[config.mk]
export PLATFORM = ihp-sg13g2
export DESIGN_NAME = adjust_ctrl
export DESIGN_NICKNAME = d
export VERILOG_FILES = /design/src/rtl/clock_pkg.sv /design/src/rtl/key_debounce.sv /design/src/rtl/adjust_ctrl.sv
export SDC_FILE = /design/constraint.sdc
export NUM_CORES = 1
export LEC_CHECK = 0
export ABC_AREA = 1
export BUFFER_PORTS_ARGS = -buffer_cell sg13g2_buf_2
export CAP_MARGIN = 20
export CELL_PAD_IN_SITES_DETAIL_PLACEMENT = 1
export CELL_PAD_IN_SITES_GLOBAL_PLACEMENT = 1
export CORE_ASPECT_RATIO = 1.5
export CORE_MARGIN = 25
export CORE_UTILIZATION = 48
export DETAILED_ROUTE_END_ITERATION = 8
export PLACE_DENSITY_LB_ADDON = 0.1
export SYNTH_ARGS = -nofsm -noshare
export SYNTH_HDL_FRONTEND = slang
export SYNTH_SLANG_ARGS = --single-unit
[constraint.sdc]
create_clock -name CP -period 2.6 [get_ports CP]
set_input_delay 0.52 -clock CP [delete_from_list [all_inputs] [get_ports CP]]
set_output_delay 0.52 -clock CP [all_outputs]
set_load 0.02 [all_outputs]
[src/rtl/clock_pkg.sv]
// rtl/clock_pkg.sv - shared encodings and default timing constants for the clock adjust path
package clock_pkg;

    typedef enum logic [1:0] {
        MODE_RUN       = 2'b00,
        MODE_SET_TIME  = 2'b01,
        MODE_SET_ALARM = 2'b10
    } mode_e;

    typedef enum logic [1:0] {
        FIELD_HOUR   = 2'b00,
        FIELD_MINUTE = 2'b01,
        FIELD_SECOND = 2'b10
    } field_e;

    localparam int DEF_DEB_CYCLES = 20;
    localparam int DEF_TIMEOUT    = 30000;
    localparam int DEF_BLINK_HALF = 500;

    function automatic field_e field_step(input field_e f);
        case (f)
            FIELD_HOUR:   return FIELD_MINUTE;
            FIELD_MINUTE: return FIELD_SECOND;
            default:      return FIELD_HOUR;
        endcase
    endfunction

endpackage

[src/rtl/key_debounce.sv]
// rtl/key_debounce.sv - two-flop synchroniser plus counter debounce for one raw key
module key_debounce
    import clock_pkg::*;
#(
    parameter int DEB_CYCLES = DEF_DEB_CYCLES
) (
    input  logic clk,
    input  logic rst,
    input  logic key,
    output logic stable,
    output logic flip
);

    localparam int CW = (DEB_CYCLES > 1) ? $clog2(DEB_CYCLES) : 1;
    localparam logic [CW-1:0] CNT_MAX = CW'(DEB_CYCLES - 1);

    logic          sync1;
    logic          sync2;
    logic [CW-1:0] cnt;

    // flip is a one-cycle pulse coincident with the new stable level
    always_ff @(posedge clk or posedge rst) begin
        if (rst) begin
            sync1  <= 1'b0;
            sync2  <= 1'b0;
            cnt    <= '0;
            stable <= 1'b0;
            flip   <= 1'b0;
        end else begin
            sync1 <= key;
            sync2 <= sync1;
            flip  <= 1'b0;
            if (sync2 == stable) begin
                cnt <= '0;
            end else if (cnt == CNT_MAX) begin
                cnt    <= '0;
                stable <= sync2;
                flip   <= 1'b1;
            end else begin
                cnt <= cnt + 1'b1;
            end
        end
    end

endmodule

[src/rtl/adjust_ctrl.sv]
// rtl/adjust_ctrl.sv - key debounce, mode/field FSM, timeout and blink for time/alarm adjust
module adjust_ctrl
    import clock_pkg::*;
#(
    parameter int DEB_CYCLES = DEF_DEB_CYCLES,
    parameter int TIMEOUT    = DEF_TIMEOUT,
    parameter int BLINK_HALF = DEF_BLINK_HALF
) (
    input  logic       CP,
    input  logic       CR,
    input  logic       KEY_MODE,
    input  logic       KEY_SEL,
    input  logic       KEY_UP,
    input  logic       KEY_DOWN,
    output logic [1:0] MODE,
    output logic [1:0] FIELD,
    output logic       H_UP,
    output logic       H_DOWN,
    output logic       M_UP,
    output logic       M_DOWN,
    output logic       S_UP,
    output logic       S_DOWN,
    output logic       PE,
    output logic       COMMIT_T,
    output logic       COMMIT_A,
    output logic       BLINK
);

    localparam int TW = (TIMEOUT > 1) ? $clog2(TIMEOUT) : 1;
    localparam int BW = (BLINK_HALF > 1) ? $clog2(BLINK_HALF) : 1;
    localparam logic [TW-1:0] TMO_MAX   = TW'(TIMEOUT - 1);
    localparam logic [BW-1:0] BLINK_MAX = BW'(BLINK_HALF - 1);

    logic mode_lvl, sel_lvl, up_lvl, down_lvl;
    logic mode_flip, sel_flip, up_flip, down_flip;

    key_debounce #(.DEB_CYCLES(DEB_CYCLES)) u_deb_mode (
        .clk(CP), .rst(CR), .key(KEY_MODE), .stable(mode_lvl), .flip(mode_flip));
    key_debounce #(.DEB_CYCLES(DEB_CYCLES)) u_deb_sel (
        .clk(CP), .rst(CR), .key(KEY_SEL), .stable(sel_lvl), .flip(sel_flip));
    key_debounce #(.DEB_CYCLES(DEB_CYCLES)) u_deb_up (
        .clk(CP), .rst(CR), .key(KEY_UP), .stable(up_lvl), .flip(up_flip));
    key_debounce #(.DEB_CYCLES(DEB_CYCLES)) u_deb_down (
        .clk(CP), .rst(CR), .key(KEY_DOWN), .stable(down_lvl), .flip(down_flip));

    logic mode_press, sel_press, key_activity;
    assign mode_press   = mode_flip & mode_lvl;
    assign sel_press    = sel_flip & sel_lvl;
    assign key_activity = mode_flip | sel_flip | up_flip | down_flip;

    mode_e         state, state_nx;
    field_e        field, field_nx;
    logic [TW-1:0] tmo_cnt;
    logic [BW-1:0] blink_cnt;
    logic          blink_tog;
    logic [5:0]    adj_q, adj_nx;
    logic          pe_q, commit_t_q, commit_a_q;
    logic          set_mode, tmo_hit, entering, up_only, down_only;

    assign set_mode  = (state != MODE_RUN);
    assign tmo_hit   = set_mode && (tmo_cnt == TMO_MAX);
    assign entering  = (state_nx != state) && (state_nx != MODE_RUN);
    assign up_only   = up_lvl & ~down_lvl;
    assign down_only = down_lvl & ~up_lvl;

    // MODE press outranks both timeout and a same-cycle SEL press
    always_comb begin
        state_nx = state;
        field_nx = field;
        if (mode_press) begin
            case (state)
                MODE_RUN:      state_nx = MODE_SET_TIME;
                MODE_SET_TIME: state_nx = MODE_SET_ALARM;
                default:       state_nx = MODE_RUN;
            endcase
            field_nx = FIELD_HOUR;
        end else if (tmo_hit) begin
            state_nx = MODE_RUN;
            field_nx = FIELD_HOUR;
        end else if (sel_press && set_mode) begin
            field_nx = field_step(field);
        end
    end

    // adjust pair is decoded against the next field so it tracks FIELD exactly
    always_comb begin
        adj_nx = 6'b0;
        if (state_nx != MODE_RUN && !entering) begin
            case (field_nx)
                FIELD_HOUR:   adj_nx = {up_only, down_only, 4'b0};
                FIELD_MINUTE: adj_nx = {2'b0, up_only, down_only, 2'b0};
                FIELD_SECOND: adj_nx = {4'b0, up_only, down_only};
                default:      adj_nx = 6'b0;
            endcase
        end
    end

    always_ff @(posedge CP or posedge CR) begin
        if (CR) begin
            state      <= MODE_RUN;
            field      <= FIELD_HOUR;
            pe_q       <= 1'b0;
            commit_t_q <= 1'b0;
            commit_a_q <= 1'b0;
            adj_q      <= 6'b0;
        end else begin
            state      <= state_nx;
            field      <= field_nx;
            pe_q       <= entering;
            commit_t_q <= (state == MODE_SET_TIME) && (state_nx != MODE_SET_TIME);
            commit_a_q <= (state == MODE_SET_ALARM) && (state_nx != MODE_SET_ALARM);
            adj_q      <= adj_nx;
        end
    end

    always_ff @(posedge CP or posedge CR) begin
        if (CR) begin
            tmo_cnt <= '0;
        end else if (!set_mode || state_nx != state || key_activity || up_lvl || down_lvl) begin
            tmo_cnt <= '0;
        end else begin
            tmo_cnt <= tmo_cnt + 1'b1;
        end
    end

    always_ff @(posedge CP or posedge CR) begin
        if (CR) begin
            blink_cnt <= '0;
            blink_tog <= 1'b0;
        end else if (state_nx == MODE_RUN) begin
            blink_cnt <= '0;
            blink_tog <= 1'b0;
        end else if (blink_cnt == BLINK_MAX) begin
            blink_cnt <= '0;
            blink_tog <= ~blink_tog;
        end else begin
            blink_cnt <= blink_cnt + 1'b1;
        end
    end

    assign MODE     = state;
    assign FIELD    = field;
    assign {H_UP, H_DOWN, M_UP, M_DOWN, S_UP, S_DOWN} = adj_q;
    assign PE       = pe_q;
    assign COMMIT_T = commit_t_q;
    assign COMMIT_A = commit_a_q;
    assign BLINK    = set_mode && (blink_tog || (|adj_q));

endmodule
# Yosys cells after proc, flatten, opt, wreduce, memory -nomap -nowiden
# Index checks and enable logic that the tools add are counted.
# classes
add_sub_neg,6
eq_ne,18
mux,30
bitwise_logic,14
n_reduce_logical,26
# ops
cell,count
$mux W5,8
$add A5 B1 Y5 const B,4
$eq A5 B5 Y1 const B,4
$mux W9,2
$pmux W6 S3,1
$add A15 B1 Y15 const B,1
$eq A15 B15 Y1 const B,1
$mux W15,1
$mux W1,10
$mux W2,5
$add A9 B1 Y9 const B,1
$eq A9 B9 Y1 const B,1
$logic_not A2 Y1,4
$pmux W2 S2,2
$reduce_and A2 Y1,4
$logic_and A1 B1 Y1,7
$not A1 Y1,7
$eq A2 B1 Y1 const B,3
$mux W6,1
$reduce_bool A2 Y1,3
$reduce_or A6 Y1,1
$logic_or A1 B1 Y1,5
$and A1 B1 Y1,4
$eq A1 B1 Y1,4
other kinds (6),10
# totals
ff_bits,74
wordCells,123

# Depth between registers and ports, before layout
# Gate-level depths: netlist of run 1.
# logic_depth
depth_word,10
ltp_mapped,11

# By module
# A second synthesis of run 1 with hierarchy kept.
# unflattened
hier_cells,332
area_unflattened_um2,5796.9
# modules_own_cells
module,instances,cells_per_inst,area_each_um2,seq_area_each_um2
adjust_ctrl,1,188,3060.8,1861.6
key_debounce,4,36,684.0,440.9

# Worst setup path after synthesis of run 1
# Ideal clock, no wire load.
# synth_timing
path_type,flip-flop to flip-flop
startpoint,reg tmo_cnt[2]
endpoint,reg tmo_cnt[13]
setup_time_ns,0.118
t_arrival_ns,1.208
required_ns,2.482
slack_ns,1.273
stages_incl_launch_ff,10
n_path_buf,0
synth_period_minus_slack_ns,1.327
cell_sequence,dfrbpq_1 inv_8 nor3_2 nand3_1 nor3_2 nand3_1 nor3_2 and2_1 nor2_1 nor2_2
# synth_between
elab_chain_len,10
word_cells_on_any_way,11
# synth_lines
element,line,text
"start, declared",adjust_ctrl.sv:53,logic [TW-1:0] tmo_cnt;
"start signal, assigned",adjust_ctrl.sv:122,tmo_cnt <= tmo_cnt + 1'b1;
$eq A15 B15 Y1,adjust_ctrl.sv:61,assign tmo_hit = set_mode && (tmo_cnt == TMO_MAX);
$logic_and A1 B1 Y1,adjust_ctrl.sv:61,
$mux W2,adjust_ctrl.sv:77,end else if (tmo_hit) begin
$mux W2,adjust_ctrl.sv:70,if (mode_press) begin
$ne A2 B2 Y1,adjust_ctrl.sv:119,end else if (!set_mode || state_nx != state || key_activity || up_lvl || down_lvl) begin
$logic_or A1 B1 Y1 (4 in series),adjust_ctrl.sv:119,
$mux W15 *,adjust_ctrl.sv:119,
# Mark *: on every way between the ends. The rest lies on a longest branch, timed or not.
# A chain may end at the register's enable or synchronous reset.

# Worst setup path in the final report of run 1
# layout_timing
startpoint,reg state[0] (netlist: MODE[0])
endpoint,reg tmo_cnt[2]
# layout_between
elab_chain_len,10
word_cells_on_any_way,14
# layout_lines
element,line,text
"start, declared",adjust_ctrl.sv:51,"mode_e state, state_nx;"
"start signal, assigned",adjust_ctrl.sv:107,state <= state_nx;
branches (longest 5 deep; another with $eq A2 B1 Y1),n/a,
$logic_or A1 B1 Y1 * (4 in series),adjust_ctrl.sv:119,
$mux W15 *,adjust_ctrl.sv:119,
# Every way passes the cells marked *.

==> results of run 1 <==
## worst reg2reg max path, stage by stage (launching register included)
cell	delay (ps)
dfrbpq_1	210
nor2_1	170
nor3_1	80
nand3_1	60
nand2_1	130
nor2_1	110
nand2b_1	90
nor2_1	160
inv_1	150
buf_1	180
nor3_1	130
## logic make-up (layout without fill, tap and decap cells)
kind of cell	Yosys count	in the layout	share of synthesized area (%)
AOI/OAI and AO/OA	17	17	2.81
xor gates and xnor gates	11	11	2.84
buffers and inverters	46	100	4.71
DFF	74	74	64.5
muxes	3	3	0.968
and+or+nand+nor	161	161	24.2
## registers in the layout, summed over array words and instances (netlist names), 2 cells and up
register and cells:
tmo_cnt 15, blink_cnt 9, adj_q 6, u_deb_down.cnt 5, u_deb_mode.cnt 5, u_deb_sel.cnt 5, u_deb_up.cnt 5, FIELD 2
MODE 2
## placed cells by master, fill, tap and decap left out, types with 3 or more instances in the layout
cell type,instances
nor2b_1,3
mux2_1,3
nand3b_1,3
buf_2,19
nand2b_1,5
a21oi_1,13
nor3_1,29
xnor2_1,4
inv_1,50
nor2_1,60
buf_8,16
buf_1,13
and3_1,4
o21ai_1,3
and2_1,5
xor2_1,7
nand2_1,32
nand3_1,8
dfrbpq_1,74
nor3_2,3
## metal layers
| layer | global-route usage [%] | part of all wire [%] |
|---|---|---|
| Metal2 | 13.0 | 61 |
| Metal3 | 6.94 | 39 |
| Metal4 | 0 | 0.15 |
| Metal5 | 0 | 0 |
## layout make-up
| class | count | area (um^2) |
|---|---|---|
| Clock inverter | 6 | 32.7 |
| Timing Repair Buffer | 32 | 267 |
| Fill cell | 728 | 4980 |
| Clock buffer | 17 | 392 |
| Multi-Input combinational cell | 192 | 1730 |
| Sequential cell | 74 | 3630 |
| Inverter | 45 | 258 |
## per-stage QoR
stage / setup WS (ps) / instances / instance area, um^2 / hold WS (ps) / utilization, %
global placement: 1120 / 343 / 5880 / 185 / 52.1
floorplan: 584 / 312 / 5620 / 184 / -
detailed placement: 1010 / 343 / 5880 / 185 / 52.1
finish: 992 / 366 / 6310 / 193 / 55.9
global route: 813 / 366 / 6310 / 198 / 55.9
CTS: 975 / 366 / 6310 / 194 / 55.9
## worst paths after layout
check | from | endpoint | depth (start not counted)
worst max-delay path | MODE[0] | tmo_cnt[2] | 10
worst min-delay path | u_deb_sel.sync1 | u_deb_sel.sync2 | 0
worst max register to register | MODE[0] | tmo_cnt[2] | 10
worst min register to register | u_deb_sel.sync1 | u_deb_sel.sync2 | 0
max in group asynchronous | CR | tmo_cnt[14] | 5
min in group asynchronous | CR | u_deb_mode.cnt[1] | 2
## power groups by stage
stage | Combinational, uW | Sequential (uW) | Clock [uW]
5_1_grt | 42.6 | 1560 | 818
6_report | 36.8 | 1560 | 755
4_1_cts | 37.9 | 1560 | 772
3_3_place_gp | 36.7 | 1580 | 0
3_5_place_dp | 37.8 | 1580 | 0
2_1_floorplan | 24.2 | 1580 | 0
==> results.cfg, run 1 <==
[run_status]
status = finished with violations
violations = max-fanout violations

[place]
hpwl_mm = 6.26
port_buffers = 19
routabilityCongestion = 0.510

[die]
rows = 34
initial_core_util_pct = 49.8
ioPinCount = 20
dieArea_mm2 = 0.0253
tap_cells = 0
core_area_mm2 = 0.0113
die_w_um = 138
die_h_um = 183

[drt]
dr_wl_metal4_um = 12
first_pass_iters = 4
route.metal3.wl_mm = 3.13
wl_metal2_mm = 4.89
routedWlPerCell_um = 21.9
antenna_left = 0
num_vias = 2082
detail_route.iter0.violations = 65
avgViaCountPerCell = 5.69
drc = 0
drt-total-wl_mm = 8.03

[global_routing]
antenna_found_initial = 0
overflow = 0
grt_pass1_vias = 2273
grt_max_degree = 17
track_usage_pct = 4.80
grt_pass1_wl_mm = 13.5

[critical_path]
path_buf_inv = 2
critPathLaunchType = flip-flop
critPathCaptureType = flip-flop
path_cells = nor2_1 > nor3_1 > nand3_1 > nand2_1 > nor2_1 > nand2b_1 > nor2_1 > inv_1 > buf_1 > nor3_1
crit_fanout = 8
cpPeakStageDelay_ps = 210
regToRegSetupSlack_ps = 990
critPathRequiredTime_ps = 2790
path_class = reg2reg
crit_top_cell = nor2_1
path_delay_family = simple AND/OR/NAND/NOR gates
slowest_stage = dfrbpq_1
critPathArrivalTime_ps = 1800

[sta]
finalSetupViolCount = 0
rsz0062_at_grt = no
totalNegativeSetupSlack_ps = 0
fanout_violations = 1
finalCritPeriodShare_pct = 61.8
worst-slew-pin-transition_ps = 268
drv_slew = 0
fin_skew_ps = 3.33
fmax_mhz = 622
period_needed_ps = 1610
relSlewSlack_pct = 89.3
finalHoldViolCount = 0

[finish]
area_growth_pct = 12.2
n_antenna_cell = 0
layout.nets = 368
drive_gt1_share_pct = 12.0

[clock_tree]
clock-sinks = 74
cts-root-buf = buf_4
hold_buffers = 0
cts_buffer_depth = 2
htreeDepth = 4
cts_setup_buffers = 0
clkTransAtPathRegs_ps = 30
cts_resized = 0
numCtsBuffers = 17
cts_tree = built
clock_latency_ps = 330

[power]
ir_drop_v = 0.00188
finalPower_uw = 2350
p_seq_share_pct = 66.4
internal-power_uw = 2040
p_per_area_mw_per_mm2 = 373
power_frac_clock_pct = 32.1
swShare_pct = 13.4
switchingPower_uw = 316
p_comb_share_pct = 1.6
p_leak_uw = 0.306

[synthesis]
synth_top_area_cell = dfrbpq_1
synth_area_mm2 = 0.00562
netlist.area_leader.share_pct = 64.5
syn_nets = 318
synth_cell_types = 26
synth.avg_cell_area_um2 = 18.0
synth_cells = 312
synth-seq-area-share_pct = 64.5
synthFlopType = dfrbpq_1
synth.most_common_cell = dfrbpq_1
ys_ff_latch = 74
synthTopCellsByArea = dfrbpq_1, nor2_1, nor3_1
synth.cells.most_frequent = dfrbpq_1, nor2_1, inv_1
yosysWarnings = 1

[worst_hold_path]
hold_path_class = reg2reg

[run]
cap_violations = 0
Note: power is estimated with default switching activity, not from simulation.
==> run 2, diff against run 1 <==
clock period = 1.55 ns   (was 2.6 ns; I/O delays follow)
==> results.cfg, run 2 (synthesized netlist as in run 1, its figures left out) <==
[power]
swShare_pct = 13.6
ir_drop_v = 0.00535
switchingPower_uw = 536
p_seq_share_pct = 66.2
p_comb_share_pct = 1.6
power_frac_clock_pct = 32.2
internal-power_uw = 3420
finalPower_uw = 3950
p_leak_uw = 0.300
p_per_area_mw_per_mm2 = 619

[finish]
regMostFlops = tmo_cnt
largest_reg_flops = 15
reg_top3 = tmo_cnt: 15 flops, blink_cnt: 9 flops, adj_q: 6 flops
final_common_cell = dfrbpq_1
multi_input_area_mm2 = 0.00173
layout_common_cells = dfrbpq_1, nor2_1, inv_1
nFillCells = 728
regArea_mm2 = 0.00363
layout.nets = 378
drive_gt1_share_pct = 12.8
n_antenna_cell = 0
area_growth_pct = 13.6

[die]
core_area_mm2 = 0.0113
ioPinCount = 20
die_w_um = 138
rows = 34
dieArea_mm2 = 0.0253
die_h_um = 183
initial_core_util_pct = 49.8
tap_cells = 0

[critical_path]
critPathLaunchType = flip-flop
reg2reg_from = tmo_cnt[2]
startpoint = tmo_cnt[2]
critPathRequiredTime_ps = 1770
critPathCaptureType = flip-flop
crit_fanout = 5
critPathArrivalTime_ps = 1560
path_class = reg2reg

[global_routing]
track_usage_pct = 4.73
grt_max_degree = 17
antenna_found_initial = 0
grt_pass1_wl_mm = 13.5
overflow = 0
grt_pass1_vias = 2242

[clock_tree]
hold_buffers = 0
cts_tree = built
clock_latency_ps = 330
clock-sinks = 74
cts_buffer_depth = 2
numCtsBuffers = 17
clkTransAtPathRegs_ps = 30
cts-root-buf = buf_4
htreeDepth = 4

[place]
port_buffers = 19
routabilityCongestion = 0.502
hpwl_mm = 6.26

[drt]
avgViaCountPerCell = 5.60
dr_wl_metal4_um = 142
antenna_left = 0
drc = 0
first_pass_iters = 4
num_vias = 2107
drt-total-wl_mm = 8.06
detail_route.iter0.violations = 74
routedWlPerCell_um = 21.4
wl_metal2_mm = 4.94
route.metal3.wl_mm = 2.98

[worst_hold_path]
hold_path_class = in2reg
hold_start = KEY_UP

[sta]
finalHoldViolCount = 0
worst-slew-pin-transition_ps = 233
fanout_violations = 1
period_needed_ps = 1350
relSlewSlack_pct = 90.7
fin_skew_ps = 10.7
holdWs_ps = 61.8
finalCritPeriodShare_pct = 86.9
finalSetupViolCount = 0
drv_slew = 0
fmax_mhz = 743

[run]
cap_violations = 0

[run_status]
violations = max-fanout violations
status = finished with violations
==> run 2: power by group through the flow <==
stage          clock network, uW  registers [uW]  logic, uW
6_report                    1270            2620       63.5
5_1_grt                     1390            2620       72.2
4_1_cts                     1310            2620       65.3
3_5_place_dp                   0            2640       64.8
3_3_place_gp                   0            2640       63.1
2_1_floorplan                  0            2640       40.6
==> run 2: layer usage <==
layer	vias to the layer above	global-route usage [%]	share of wire, %
Metal1	1184	-	-
Metal4	0	0	1.8
Metal2	896	13.5	61
Metal5	-	0	0
Metal3	27	6.32	37
==> run 2: critical path, stage by stage (launching register included) <==
cell and delay (ps):
dfrbpq_1 240, inv_8 40, nor3_2 100, nand3_1 170, nor3_2 150, nand3_1 120, nor3_2 180, and2_1 150
nor2_1 50, nor2_2 40
==> run 2: stage by stage <==
step                area, um^2  cells  setup TNS (ps)  utilization (%)  setup slack [ps]
floorplan                 5630    312               0                -               223
global placement          5960    352               0             52.8               211
detailed placement        5960    352               0             52.8               179
CTS                       6380    375               0             56.5               164
global route              6390    376           -1.07             56.6             -1.07
finish                    6390    376               0             56.6               204
==> run 2: repair_timing <==
action	in CTS	in global routing
setup endpoints to repair	0	1
setup buffers	0	1
resized for setup	0	0
==> run 2: cell type report <==
| cell class | instances | share of cell area [%] |
|---|---|---|
| sequential | 74 | 56.7 |
| clock inverter | 6 | 0.511 |
| multi-input combinational | 192 | 27.2 |
| inverter | 45 | 4.06 |
| clock buffer | 17 | 6.13 |
| timing repair buffer | 42 | 5.40 |
==> run 2: worst paths after layout <==
path,slack (ps),cells past startpoint,to
max in group asynchronous,870,4,tmo_cnt[0]
min,60,1,u_deb_up.sync1
min reg2reg,190,0,u_deb_down.sync2
min in group asynchronous,230,2,u_deb_down.sync1
max reg2reg,200,9,tmo_cnt[13]
max,200,9,tmo_cnt[13]
==> run 3, diff against run 2 <==
CORE_ASPECT_RATIO = not set   (was 1.5)
REMOVE_ABC_BUFFERS = 1   (was not set)
==> results.cfg, run 3 (synthesized netlist as in run 1, its figures left out) <==
[run_status]
status = finished with violations
violations = max-fanout violations

[drt]
drt-total-wl_mm = 8.63
num_vias = 2120
routedWlPerCell_um = 23.1
detail_route.iter0.violations = 61
first_pass_iters = 4
drc = 0
avgViaCountPerCell = 5.67
antenna_left = 0

[critical_path]
critPathRequiredTime_ps = 1760
crit_top_cell = nor3_2
path_buf_inv = 2
critPathLaunchType = flip-flop
path_class = reg2reg
critPathArrivalTime_ps = 1620
cpPeakStageDelay_ps = 240
slowest_stage = dfrbpq_1
crit_fanout = 5
path_delay_family = simple AND/OR/NAND/NOR gates
critPathCaptureType = flip-flop
path_cells = inv_8 > nor3_2 > nand3_1 > nor3_2 > nand3_1 > nor3_2 > buf_1 > o21ai_1 > nor2_1

[clock_tree]
clock-sinks = 74
clkTransAtPathRegs_ps = 30
hold_buffers = 0
numCtsBuffers = 17
cts-root-buf = buf_4
clock_latency_ps = 340
htreeDepth = 4
cts_buffer_depth = 2
cts_resized = 0
cts_tree = built

[power]
ir_drop_v = 0.00551
switchingPower_uw = 553
finalPower_uw = 3970
p_leak_uw = 0.308
swShare_pct = 13.9
p_per_area_mw_per_mm2 = 622
power_frac_clock_pct = 32.4
internal-power_uw = 3420
p_comb_share_pct = 1.6
p_seq_share_pct = 65.9

[finish]
final_common_cell = dfrbpq_1
n_antenna_cell = 0
layout.nets = 376
drive_gt1_share_pct = 13.6
reg_top3 = tmo_cnt: 15 flops, blink_cnt: 9 flops, adj_q: 6 flops
instances_no_fill = 374
fin_util_pct = 56.1
largest_reg_flops = 15
regMostFlops = tmo_cnt
design_area_mm2 = 0.00638
area_growth_pct = 13.5
layout_common_cells = dfrbpq_1, nor2_1, inv_1

[sta]
worst-slew-pin-transition_ps = 291
period_needed_ps = 1400
fin_skew_ps = 4.15
drv_slew = 0
totalNegativeSetupSlack_ps = 0
fmax_mhz = 713
relSlewSlack_pct = 88.4
fanout_violations = 1
finalHoldViolCount = 0
finalCritPeriodShare_pct = 90.5
finalSetupViolCount = 0

[global_routing]
track_usage_pct = 5.18
grt_pass1_vias = 2349
grt_pass1_wl_mm = 14.3
antenna_found_initial = 0
grt_max_degree = 17
overflow = 0

[die]
rows = 28
die_h_um = 158
ioPinCount = 20
initial_core_util_pct = 49.4
tap_cells = 0
core_area_mm2 = 0.0114
dieArea_mm2 = 0.0250
die_w_um = 158

[place]
placed_cells = 349
port_buffers = 19
post_dp_cell_area_mm2 = 0.00595
routabilityCongestion = 0.471
hpwl_mm = 6.54

[run]
cap_violations = 0

[worst_hold_path]
hold_path_class = in2reg
[run 3: what timing repair did]
action                                 in CTS  in global routing
setup endpoints to repair                   0                  1
endpoints found under the hold margin       0                  0
setup buffers                               0                  2
[run 3: power groups by stage]
stage               Sequential [uW]  Clock [uW]  Combinational, uW
floorplan                      2650           0               40.5
global placement               2640           0               63.7
detailed placement             2640           0               65.1
CTS                            2620        1320               66.1
global route                   2620        1410               74.2
finish                         2620        1290               64.2
[run 3: worst paths after layout]
check / startpoint / end / slack (ps) / cells after the start
setup / recovery: tmo_cnt[2] / tmo_cnt[12] / 150 / 9
min in group asynchronous: CR / u_deb_sel.cnt[3] / 290 / 2
setup reg to reg: tmo_cnt[2] / tmo_cnt[12] / 150 / 9
hold reg to reg: u_deb_down.sync1 / u_deb_down.sync2 / 190 / 0
max in group asynchronous: CR / blink_cnt[8] / 850 / 4
hold / removal: KEY_MODE / u_deb_mode.sync1 / 60 / 1
[run 3: per-stage QoR]
step	hold WS (ps)	setup WS (ps)
CTS	50.5	159
floorplan	184	-256
finish	59.6	148
detailed placement	185	176
global route	27.3	-18.4
global placement	186	253
[run 3: area by class of cell]
| class | count | area, um^2 |
|---|---|---|
| inverters | 45 | 258 |
| clock buffers | 17 | 392 |
| clock inverters | 6 | 32.7 |
| multi-input cells | 192 | 1730 |
| fillers | 733 | 5000 |
| repair buffers | 40 | 343 |
| flip-flops and latches | 74 | 3630 |
[run 3: worst reg2reg max path, stage delays in order (launching register included)]
cell and delay [ps]:
dfrbpq_1 240, inv_8 40, nor3_2 100, nand3_1 150, nor3_2 160, nand3_1 160, nor3_2 200, buf_1 130
o21ai_1 60, nor2_1 50
[run 3: routing by layer]
metal	wire length (um)	GRT usage [%]	vias up	share of wire, %
Metal5	0	0	-	0
Metal4	29	0	0	0.34
Metal3	3660	7.82	12	42
Metal2	4940	13.6	936	57
Metal1	-	-	1172	-
